## config.mk

```make
export PLATFORM = ihp-sg13g2
export DESIGN_NAME = timing_config_ctrl
export DESIGN_NICKNAME = d
export VERILOG_FILES = /design/src/rtl/timing_config_ctrl.sv
export SDC_FILE = /design/constraint.sdc
export NUM_CORES = 1
export LEC_CHECK = 0
export BUFFER_PORTS_ARGS = -buffer_cell sg13g2_buf_2
export CORE_MARGIN = 24
export CORE_UTILIZATION = 50
export DETAILED_ROUTE_END_ITERATION = 10
export HOLD_SLACK_MARGIN = 0.08
export MAX_ROUTING_LAYER = Metal4
export PLACE_DENSITY = 0.81
export RECOVER_POWER = 25
export SLEW_MARGIN = 20
export SYNTH_ARGS = -nofsm -noshare
export SYNTH_HDL_FRONTEND = slang
export SYNTH_SLANG_ARGS = --single-unit
```

## constraint.sdc

```tcl
create_clock -name clk -period 1.1 [get_ports clk]
set_input_delay 0.22 -clock clk [delete_from_list [all_inputs] [get_ports clk]]
set_output_delay 0.22 -clock clk [all_outputs]
set_load 0.01 [all_outputs]
```

## src/rtl/timing_config_ctrl.sv

```systemverilog
// rtl/timing_config_ctrl.sv - shadow/active video timing register set with frame-synchronous commit
// Optional consistency check of the shadow set before commit: define TCFG_CHECK_EN.
module timing_config_ctrl (
    input  logic        clk,
    input  logic        rst_n,
    input  logic        wr_en,
    input  logic [3:0]  wr_addr,
    input  logic [22:0] wr_data,
    input  logic        commit,
    input  logic        abort,
    input  logic        frame_start,
    output logic [11:0] h_total,
    output logic [11:0] h_size,
    output logic [10:0] h_sync,
    output logic [10:0] h_start,
    output logic [10:0] v_total,
    output logic [10:0] v_size,
    output logic [9:0]  v_sync,
    output logic [9:0]  v_start,
    output logic [22:0] vs_reset,
    output logic        gen_rst_n,
    output logic        busy,
    output logic        done,
    output logic        err
);

    typedef enum logic [1:0] {
        IDLE       = 2'd0,
        CHECK      = 2'd1,
        WAIT_FRAME = 2'd2
    } state_t;

    state_t state, state_nxt;

    logic [11:0] sh_h_total;
    logic [11:0] sh_h_size;
    logic [10:0] sh_h_sync;
    logic [10:0] sh_h_start;
    logic [10:0] sh_v_total;
    logic [10:0] sh_v_size;
    logic [9:0]  sh_v_sync;
    logic [9:0]  sh_v_start;
    logic [22:0] sh_vs_reset;

    logic load_active;
    logic done_nxt;
    logic cfg_ok;

    // Shadow set only accepts host writes while no commit is in flight.
    always_ff @(posedge clk or negedge rst_n) begin
        if (!rst_n) begin
            sh_h_total  <= '0;
            sh_h_size   <= '0;
            sh_h_sync   <= '0;
            sh_h_start  <= '0;
            sh_v_total  <= '0;
            sh_v_size   <= '0;
            sh_v_sync   <= '0;
            sh_v_start  <= '0;
            sh_vs_reset <= '0;
        end else if (wr_en && state == IDLE) begin
            case (wr_addr)
                4'd0:    sh_h_total  <= wr_data[11:0];
                4'd1:    sh_h_size   <= wr_data[11:0];
                4'd2:    sh_h_sync   <= wr_data[10:0];
                4'd3:    sh_h_start  <= wr_data[10:0];
                4'd4:    sh_v_total  <= wr_data[10:0];
                4'd5:    sh_v_size   <= wr_data[10:0];
                4'd6:    sh_v_sync   <= wr_data[9:0];
                4'd7:    sh_v_start  <= wr_data[9:0];
                4'd8:    sh_vs_reset <= wr_data;
                default: ;
            endcase
        end
    end

`ifdef TCFG_CHECK_EN
    logic [12:0] h_end;
    logic [11:0] v_end;

    assign h_end  = {2'b00, sh_h_start} + {1'b0, sh_h_size};
    assign v_end  = {2'b00, sh_v_start} + {1'b0, sh_v_size};
    assign cfg_ok = (sh_h_total >= 12'd2) && (sh_v_total >= 11'd2) &&
                    ({1'b0, sh_h_sync} < sh_h_total) &&
                    ({1'b0, sh_v_sync} < sh_v_total) &&
                    (h_end <= {1'b0, sh_h_total}) &&
                    (v_end <= {1'b0, sh_v_total});
`else
    assign cfg_ok = 1'b1;
`endif

    always_ff @(posedge clk or negedge rst_n) begin
        if (!rst_n) begin
            state <= IDLE;
        end else begin
            state <= state_nxt;
        end
    end

    always_comb begin
        state_nxt   = state;
        load_active = 1'b0;
        done_nxt    = 1'b0;
        case (state)
            IDLE: begin
                if (commit) begin
                    state_nxt = CHECK;
                end
            end
            CHECK: begin
                if (!cfg_ok) begin
                    state_nxt = IDLE;
                end else if (!gen_rst_n) begin
                    // Generator is still held, so nothing is being scanned out: load at once.
                    load_active = 1'b1;
                    done_nxt    = 1'b1;
                    state_nxt   = IDLE;
                end else begin
                    state_nxt = WAIT_FRAME;
                end
            end
            WAIT_FRAME: begin
                if (abort) begin
                    state_nxt = IDLE;
                end else if (frame_start) begin
                    load_active = 1'b1;
                    done_nxt    = 1'b1;
                    state_nxt   = IDLE;
                end
            end
            default: state_nxt = IDLE;
        endcase
    end

    // The whole active set moves on one edge so the generator never sees a mixed set.
    always_ff @(posedge clk or negedge rst_n) begin
        if (!rst_n) begin
            h_total   <= '0;
            h_size    <= '0;
            h_sync    <= '0;
            h_start   <= '0;
            v_total   <= '0;
            v_size    <= '0;
            v_sync    <= '0;
            v_start   <= '0;
            vs_reset  <= '0;
            gen_rst_n <= 1'b0;
            done      <= 1'b0;
        end else begin
            done <= done_nxt;
            if (load_active) begin
                h_total   <= sh_h_total;
                h_size    <= sh_h_size;
                h_sync    <= sh_h_sync;
                h_start   <= sh_h_start;
                v_total   <= sh_v_total;
                v_size    <= sh_v_size;
                v_sync    <= sh_v_sync;
                v_start   <= sh_v_start;
                vs_reset  <= sh_vs_reset;
                gen_rst_n <= 1'b1;
            end
        end
    end

`ifdef TCFG_CHECK_EN
    always_ff @(posedge clk or negedge rst_n) begin
        if (!rst_n) begin
            err <= 1'b0;
        end else begin
            err <= (state == CHECK) && !cfg_ok;
        end
    end
`else
    assign err = 1'b0;
`endif

    assign busy = (state != IDLE);

endmodule
```

==> run summary, run 1 <==
Max-fanout violation count = 0
Cell Area, Synth = 0.0158 mm²
F_max = 0.897 GHz
IO buf count = 146
Final Hold Vio Count = 0
N_taps = 0
Seq/Total Area, Yosys = 0.701
Post-DRT Antenna Nets = 0
RePlAce Congestion = 0.674
Crit path kind = register to register
Die Y = 226 µm
Final Setup Violations = 5
Syn_nets = 549
Worst-Margin Slew = 0.236 ns
Post-synthesis cell count = 516
CTS H-tree depth = 3
VDD IR max = 0.0172 V
Die area = 0.0509 mm²
Max Cap Viol = 0
Dominant synthesized flop cell = dfrbpq_1
CP startpoint kind = register
Synth cell types = 19
Final global-route overflow total = 0
Synth top cells by count = dfrbpq_1, mux2_1, buf_2
Clk sink count = 226
TritonCTS clock tree = built
CTS root buf = buf_8
Final setup margin = -0.0149 ns
Final Max Tran Viols = 0
Overall routing resource usage = 0.110
Buf+Inv Stages, Crit Path = 3
Pin count of the biggest net entering global routing = 9
Crit. End Element = register
Drt pass-1 iters = 4
Power Dens Cells = 1340 mW/mm²
Cell type with the largest total area after synthesis = dfrbpq_1
Via count = 5061
Hold_ws = 0.127 ns
Fraction of layout cells with a size suffix above 1 = 0.315
Max_slew headroom = 0.906
Synth Warn # = 1
Crit path DAT = 1.28 ns
Max FO, Critical Path = 8
Hold Crit Class = input port to register
Synth top area share = 0.701
Antenna violations before repair = 0
CTS Buf Count = 38
Violated checks = negative setup slack
Setup WS pre-CTS = -0.0755 ns
Worst-Skew Late Latency = 0.29 ns
CP required = 1.27 ns
Worst path slowest cell = dfrbpq_2
Count leader, synth = dfrbpq_1
Leakage = 865 nW
First-pass GRT wire length = 45300 µm
Initial DRC Count = 218
CP peak stage delay = 0.20 ns
Row count = 46
Dominant cells by area after synthesis = dfrbpq_1, mux2_1, buf_4
Reg clk slew, reported paths = 0.03 ns
Setup Skew = 0.00753 ns
Area Growth Syn to Fin = 27.7%
Total Wirelength = 31300 µm
RSZ-0062 raised after global routing = yes
Final period util = 1.01
# nets final = 829
# DRC = 0
Number of global-route vias before repair = 5564
CP top delay family = buffers and inverters
Yosys reg bits = 226
Starting density of the core = 0.511
Dpl hpwl = 22600 µm
Ant diodes = 0
Routed wire per std cell = 39.2 µm
Synth Area per Inst = 30.6 µm²
Die width = 226 µm
Clock Tree Buf Depth = 3
CP cell instances = nor2b_2 -> a22oi_1 -> buf_4 -> buf_16 -> buf_2 -> mux2_1
Run status = finished, violations left
Post-layout min period = 1.11 ns
Pwr Total = 26.9 mW
IO Pins = 148
Core box area = 0.0309 mm²
Vias per cell = 6.34
-- final cells by class --
class,instances,area (µm²)
inverter,5,29.0
multi-input combinational,246,4290
timing repair buffer,278,3060
sequential,226,11100
fill,1296,10700
tie,1,7.26
clock buffer,42,1710
-- registers in the layout, indices dropped and copies added (netlist names), 12 cells and up --
name	cells
sh_h_size	12
h_total	12
vs_reset	23
h_size	12
sh_h_total	12
sh_vs_reset	23
-- where the power goes --
part	internal, mW	switching [mW]	total [mW]
Combinational	2.26	1.46	3.73
Sequential	14.8	1.02	15.9
Clock	4.95	2.40	7.35
Total	22.1	4.88	26.9
-- per-stage QoR --
stage / cell area (µm²) / util / std cells / TNS [ns]
6_report: 20200 / 0.653 / 798 / -0.0367
3_3_place_gp: 18100 / 0.587 / 734 / -0.336
3_5_place_dp: 18100 / 0.587 / 734 / -1.92
2_1_floorplan: 15800 / - / 516 / 0
5_1_grt: 20200 / 0.653 / 798 / -2.28
4_1_cts: 19900 / 0.645 / 780 / -0.0923
-- per-layer routing --
metal,wire [µm],up-vias,global-route usage
Metal2,17300,2436,0.200
Metal1,-,2571,-
Metal4,551,0,0.000942
Metal3,13400,54,0.124
Metal5,0,-,-
-- layout by cell type (no fill, tap or decap) --
master,instances
dfrbpq_2,2
a22oi_1,1
nor2_1,2
nand2_1,1
buf_8,23
buf_1,76
buf_4,13
nor2b_1,2
and4_1,2
inv_2,1
mux2_1,222
and4_2,1
and2_1,3
dlygate4sd3_1,1
tielo,1
buf_16,44
inv_1,4
nand4_1,6
nor2_2,1
a21o_1,1
buf_2,163
nor4_1,1
dfrbpq_1,224
nor2b_2,3
-- final timing paths --
path / from / to / slack [ns] / depth (start not counted)
worst max-delay path: state[0]$_DFFE_PN0P_ / v_total[0]$_DFFE_PN0P_ / -0.01 / 6
worst min-delay path: wr_data[19] / sh_vs_reset[19]$_DFFE_PN0P_ / 0.13 / 2
worst max register to register: state[0]$_DFFE_PN0P_ / v_total[0]$_DFFE_PN0P_ / -0.01 / 6
worst min register to register: sh_v_start[1]$_DFFE_PN0P_ / v_start[1]$_DFFE_PN0P_ / 0.31 / 1
max in group asynchronous: rst_n / h_start[0]$_DFFE_PN0P_ / 0.22 / 4
min in group asynchronous: rst_n / vs_reset[9]$_DFFE_PN0P_ / 0.32 / 2
-- kinds of logic (layout without fill, tap and decap cells) --
group | Yosys count | in the layout | share of synthesized area
and+or+nand+nor | 22 | 22 | 0.0147
DFF | 226 | 226 | 0.701
muxes | 222 | 222 | 0.255
other | 1 | 1 | 0.000460
buffers and inverters | 43 | 325 | 0.0272
AOI/OAI and AO/OA | 2 | 2 | 0.00149
-- repair_timing --
action	4_1_cts	5_1_grt
hold buffers	1	0
hold endpoints to repair	1	0
pin swaps	1	1
setup buffers	3	18
setup endpoints to repair	47	99
resized for setup	6	24
Power figures use the tool's default switching activity.
==> run 2: changes to the inputs <==
Clock period 1.1 ns to 1.3 ns, I/O delays scaled along.
==> run 2 against run 1 <==
Against the previous run: largest power group unchanged; sequential cell count is the same; the run now ends clean; clock power shrank 16%; critical path depth stayed put; routed wire length shrank 1.1%; critical endpoint is now v_size[8]$_DFFE_PN0P_; die area unchanged; power shrank 16%.
==> run summary, run 2 (synthesized netlist as in run 1, its figures left out) <==
Run status = complete, no violations
Hold_buf cts = 0 (-1)
Reg power frac = 0.593 (+0.004)
Vias per cell = 6.39 (+0.73%)
Starting density of the core = 0.511 (unchanged)
VDD IR max = 0.00743 V (-57%)
Final global-route overflow total = 0 (unchanged)
# nets final = 806 (-2.8%)
Die width = 226 µm (unchanged)
Initial DRC Count = 222 (+1.8%)
Worst-Skew Late Latency = 0.29 ns (about the same)
CTS root buf = buf_8
Wl on Metal2 = 16700 µm (-3.4%)
Number of global-route vias before repair = 5560 (-0.072%)
Max-fanout violation count = 0 (unchanged)
Placed instance count = 730 (-0.54%)
Clock Tree Buf Depth = 3 (unchanged)
Drt pass-1 iters = 4 (unchanged)
Post-DRT Antenna Nets = 0 (unchanged)
CP required = 1.47 ns (+0.20 ns)
Dpl hpwl = 23500 µm (+4.0%)
Antenna violations before repair = 0 (unchanged)
Pin count of the biggest net entering global routing = 9 (unchanged)
Final Hold Vio Count = 0 (unchanged)
Crit path kind = register to register
Post-layout min period = 1.20 ns (+0.0804 ns)
Die Y = 226 µm (unchanged)
Die area = 0.0509 mm² (unchanged)
CTS H-tree depth = 3 (unchanged)
Max FO, Critical Path = 8 (unchanged)
Core box area = 0.0309 mm² (unchanged)
Commonest cells after routing, fill and taps aside = dfrbpq_1, mux2_1, buf_2
RSZ-0062 raised after global routing = no
Power Dens Cells = 1160 mW/mm² (-13%)
Logic pwr share = 0.132 (-0.006)
Clk sink count = 226 (unchanged)
# DRC = 0 (unchanged)
CP peak stage delay = 0.21 ns (about the same)
Launch point of the worst path = state[0]$_DFFE_PN0P_
Reg-to-Reg Start = state[0]$_DFFE_PN0P_
F_max = 0.837 GHz (-6.7%)
Worst-Margin Slew = 0.309 ns (+0.0725 ns)
FILL cells = 1380 (+6.5%)
Most common cell after layout, fill and taps aside = dfrbpq_1
IO buf count = 146 (unchanged)
First-pass GRT wire length = 45200 µm (-0.22%)
Sw frac = 0.181 (-0.000692)
Non-filler cells, final = 775 (-2.9%)
Metal4 WL = 700 µm (+27%)
Overall routing resource usage = 0.110 (+0.000366)
Biggest regs = sh_vs_reset x23, vs_reset x23
Hold Crit Start = commit
Leakage = 887 nW (+2.5%)
Final Setup Violations = 0 (-5)
Setup Skew = 0.00798 ns (+0.000452 ns)
Final period util = 0.920 (-0.0941)
Max Cap Viol = 0 (unchanged)
Fraction of layout cells with a size suffix above 1 = 0.286 (-0.0281)
Area Growth Syn to Fin = 23.2%
Crit. End Element = register
Via count = 4951 (-2.2%)
Ant diodes = 0 (unchanged)
RePlAce Congestion = 0.661 (-1.8%)
Placed cell areas = 0.0178 mm² (-1.7%)
IO Pins = 148 (unchanged)
Hold Crit Class = input port to register
TritonCTS clock tree = built
Critical Path Most Common Cell = buf_2
Net Switching = 4.09 mW (-16%)
Reg clk slew, reported paths = 0.02 ns (about the same)
CP startpoint kind = register
P_int = 18.6 mW (-16%)
Clock Power Share = 0.274 (about the same)
N_taps = 0 (unchanged)
Crit path DAT = 1.36 ns (+0.08 ns)
Row count = 46 (unchanged)
Final Max Tran Viols = 0 (unchanged)
CP cell instances = nor2b_1 -> a22oi_1 -> buf_8 -> buf_2 -> buf_2 -> mux2_1
Worst path slowest cell = dfrbpq_1
CTS Buf Count = 38 (unchanged)
CP top delay family = buffers and inverters
Post-route cell area = 0.0195 mm² (-3.5%)
Buf+Inv Stages, Crit Path = 3 (unchanged)
Max_slew headroom = 0.877 (-0.0289)
Total Wirelength = 30900 µm (-1.1%)
Metal3 WL = 13500 µm (+0.64%)
Routed wire per std cell = 39.9 µm (+1.8%)
Pwr Total = 22.6 mW (-16%)
[run 2: stage by stage]
stage          hold WS, ns  TNS [ns]  setup WS, ns   util
3_3_place_gp         0.305         0        0.0632  0.577
2_1_floorplan        0.299         0         0.276      -
3_5_place_dp         0.308    -0.485       -0.0689  0.577
6_report             0.115         0         0.105  0.630
4_1_cts             0.0968         0        0.0174  0.633
5_1_grt             0.0940         0        0.0184  0.630
[run 2: power groups by stage]
| stage | combinational, mW | sequential [mW] | clock, mW |
|---|---|---|---|
| after global routing | 3.26 | 13.6 | 6.52 |
| final | 3.00 | 13.4 | 6.21 |
| after floorplan | 1.38 | 13.4 | 0 |
| after CTS | 3.09 | 13.5 | 6.27 |
| after detailed placement | 3.06 | 13.5 | 0 |
| after global placement | 2.98 | 13.4 | 0 |
[run 2: layer usage]
layer   vias up  GRT usage  share of wire
Metal5        -          -              0
Metal4        0    0.00360          0.023
Metal3       64      0.125           0.44
Metal2     2357      0.197           0.54
Metal1     2530          -              -
[run 2: repair_timing]
| action | in CTS | in global routing |
|---|---|---|
| setup buffers | 0 | 3 |
| resized for setup | 0 | 1 |
| setup endpoints to repair | 0 | 9 |
[run 2: final timing paths]
| check | endpoint | slack (ns) | depth (start not counted) |
|---|---|---|---|
| max in group asynchronous | vs_reset[12]$_DFFE_PN0P_ | 0.17 | 5 |
| hold reg to reg | h_start[5]$_DFFE_PN0P_ | 0.31 | 1 |
| min in group asynchronous | sh_v_start[0]$_DFFE_PN0P_ | 0.52 | 3 |
| setup reg to reg | v_size[8]$_DFFE_PN0P_ | 0.10 | 6 |
| setup / recovery | v_size[8]$_DFFE_PN0P_ | 0.10 | 6 |
| hold / removal | state[0]$_DFFE_PN0P_ | 0.11 | 2 |
[run 2: cell type report]
cell class,instances,area [µm²],area share
flip-flops and latches,226,11100,0.569
clock buffers,42,1710,0.0878
tie cells,1,7.26,0.000373
inverters,5,27.2,0.00140
multi-input cells,246,4280,0.220
repair buffers,255,2360,0.121
[run 2: worst register-to-register path, stage by stage (launching register included)]
cell      delay, ns
dfrbpq_1       0.21
nor2b_1        0.10
a22oi_1        0.19
buf_8          0.15
buf_2          0.09
buf_2          0.14
mux2_1         0.19
==> run 3: changes to the inputs <==
Settings changed: CTS_BUF_LIST set to sg13g2_buf_16.
==> run 3 against run 2 <==
Against the previous run: final cell count unchanged; worst hold slack better by 0.041 ns; sequential power about the same; power increased by 2.6%; critical path type unchanged; highest routed layer unchanged.
==> run summary, run 3 (synthesized netlist as in run 1, its figures left out) <==
Run status = complete, no violations
Pin count of the biggest net entering global routing = 9 (unchanged)
Most common cell after layout, fill and taps aside = dfrbpq_1
CTS root buf = buf_16
Total Wirelength = 30900 µm (about the same)
VDD IR max = 0.00841 V (+13%)
Power Dens Cells = 1180 mW/mm² (+1.6%)
Max Cap Viol = 0 (unchanged)
Row count = 46 (unchanged)
CTS Buf Count = 38 (unchanged)
Worst-Skew Late Latency = 0.25 ns (-0.04 ns)
Post-layout util = 0.637 (+0.00635)
Hold Crit Class = input port to register
CTS H-tree depth = 3 (unchanged)
Setup Skew = 0.00492 ns (-0.00306 ns)
Register Area = 0.0111 mm² (unchanged)
IO Pins = 148 (unchanged)
Die area = 0.0509 mm² (unchanged)
Hold_buf cts = 0 (unchanged)
RePlAce Congestion = 0.661 (unchanged)
TritonCTS clock tree = built
Final Hold Vio Count = 0 (unchanged)
Post-route cell area = 0.0197 mm² (+1.0%)
Leakage = 882 nW (-0.50%)
Final Setup Violations = 0 (unchanged)
Post-DRT Antenna Nets = 0 (unchanged)
Area Growth Syn to Fin = 24.5%
Initial DRC Count = 237 (+6.8%)
Launch point of the worst path = state[0]$_DFFE_PN0P_
Crit path DAT = 1.32 ns (-0.04 ns)
CP required = 1.43 ns (-0.04 ns)
F_max = 0.839 GHz (+0.34%)
Non-filler cells, final = 775 (unchanged)
Post-layout min period = 1.19 ns (-0.00403 ns)
FILL cells = 1358 (-1.6%)
Dpl hpwl = 23500 µm (unchanged)
Crit. End Element = register
Core box area = 0.0309 mm² (unchanged)
Reg clk slew, reported paths = 0.02 ns (about the same)
Final period util = 0.916 (-0.00310)
CP startpoint kind = register
Placed cell areas = 0.0178 mm² (unchanged)
Starting density of the core = 0.511 (unchanged)
Fraction of layout cells with a size suffix above 1 = 0.286 (unchanged)
Crit path kind = register to register
Routed wire per std cell = 39.9 µm (about the same)
Biggest regs = sh_vs_reset x23, vs_reset x23
Worst-Margin Slew = 0.336 ns (+0.0267 ns)
Placed instance count = 730 (unchanged)
Max_slew headroom = 0.866 (-0.0106)
Via count = 4967 (+0.32%)
Die Y = 226 µm (unchanged)
RSZ-0062 raised after global routing = no
Clk sink count = 226 (unchanged)
Antenna violations before repair = 0 (unchanged)
Die width = 226 µm (unchanged)
Number of global-route vias before repair = 5532 (-0.50%)
Final Max Tran Viols = 0 (unchanged)
Ant diodes = 0 (unchanged)
# nets final = 806 (unchanged)
IO buf count = 146 (unchanged)
N_taps = 0 (unchanged)
Reg-to-Reg Start = state[0]$_DFFE_PN0P_
Final global-route overflow total = 0 (unchanged)
Hold Crit Start = commit
Max FO, Critical Path = 8 (unchanged)
Max-fanout violation count = 0 (unchanged)
Multi-input gate area = 0.00428 mm² (unchanged)
First-pass GRT wire length = 45200 µm (about the same)
# DRC = 0 (unchanged)
Drt pass-1 iters = 4 (unchanged)
Clock Tree Buf Depth = 3 (unchanged)
Commonest cells after routing, fill and taps aside = dfrbpq_1, mux2_1, buf_2
Overall routing resource usage = 0.110 (about the same)
Vias per cell = 6.41 (+0.32%)
## run 3: cell types whose count changed in the layout (fill, tap and decap cells not counted)
cell	previous run	this run
buf_16	34	43
buf_8	17	8
## run 3: what timing repair did
| action | CTS | global route |
|---|---|---|
| endpoints found under the setup margin | 0 | 11 |
| setup buffers | 0 | 3 |
| gates resized for setup | 0 | 1 |
## run 3: path summary, 6_finish.rpt
check | to | slack [ns] | cells after the start
worst max-delay path | sh_vs_reset[7]$_DFFE_PN0P_ | 0.11 | 6
worst min-delay path | state[0]$_DFFE_PN0P_ | 0.16 | 2
worst max register to register | sh_vs_reset[7]$_DFFE_PN0P_ | 0.11 | 6
worst min register to register | sh_vs_reset[14]$_DFFE_PN0P_ | 0.31 | 1
max in group asynchronous | vs_reset[12]$_DFFE_PN0P_ | 0.13 | 5
min in group asynchronous | sh_v_start[0]$_DFFE_PN0P_ | 0.56 | 3
## run 3: critical path, stage by stage (launching register included)
cell      delay, ns
dfrbpq_1       0.21
nor2_2         0.11
buf_1          0.14
nand4_1        0.14
buf_4          0.14
buf_2          0.16
mux2_1         0.17
## run 3: layer usage
metal,routed length (µm),GRT usage,vias to the layer above
Metal5,0,-,-
Metal2,17000,0.201,2390
Metal1,-,-,2531
Metal4,429,0,0
Metal3,13500,0.125,46
## run 3: power by group
part,internal (mW),total [mW],switching [mW]
registers,12.6,13.4,0.868
clock network,4.70,6.80,2.10
logic,1.81,3.00,1.20
total,19.1,23.2,4.17
## run 3: cell type report
cell class	instances	share of cell area
clock buffer	42	0.0969
sequential	226	0.563
tie	1	0.000369
timing repair buffer	255	0.120
multi-input combinational	246	0.218
inverter	5	0.00138
## run 3: through the flow
stage / hold WS [ns] / power, mW / worst slack [ns] / setup TNS (ns)
after floorplan: 0.299 / 14.8 / 0.276 / 0
after global placement: 0.305 / 16.4 / 0.0632 / 0
after detailed placement: 0.308 / 16.6 / -0.0689 / -0.485
after CTS: 0.128 / 23.4 / 0.0175 / 0
after global routing: 0.129 / 24.0 / 0.0161 / 0
final: 0.156 / 23.2 / 0.109 / 0
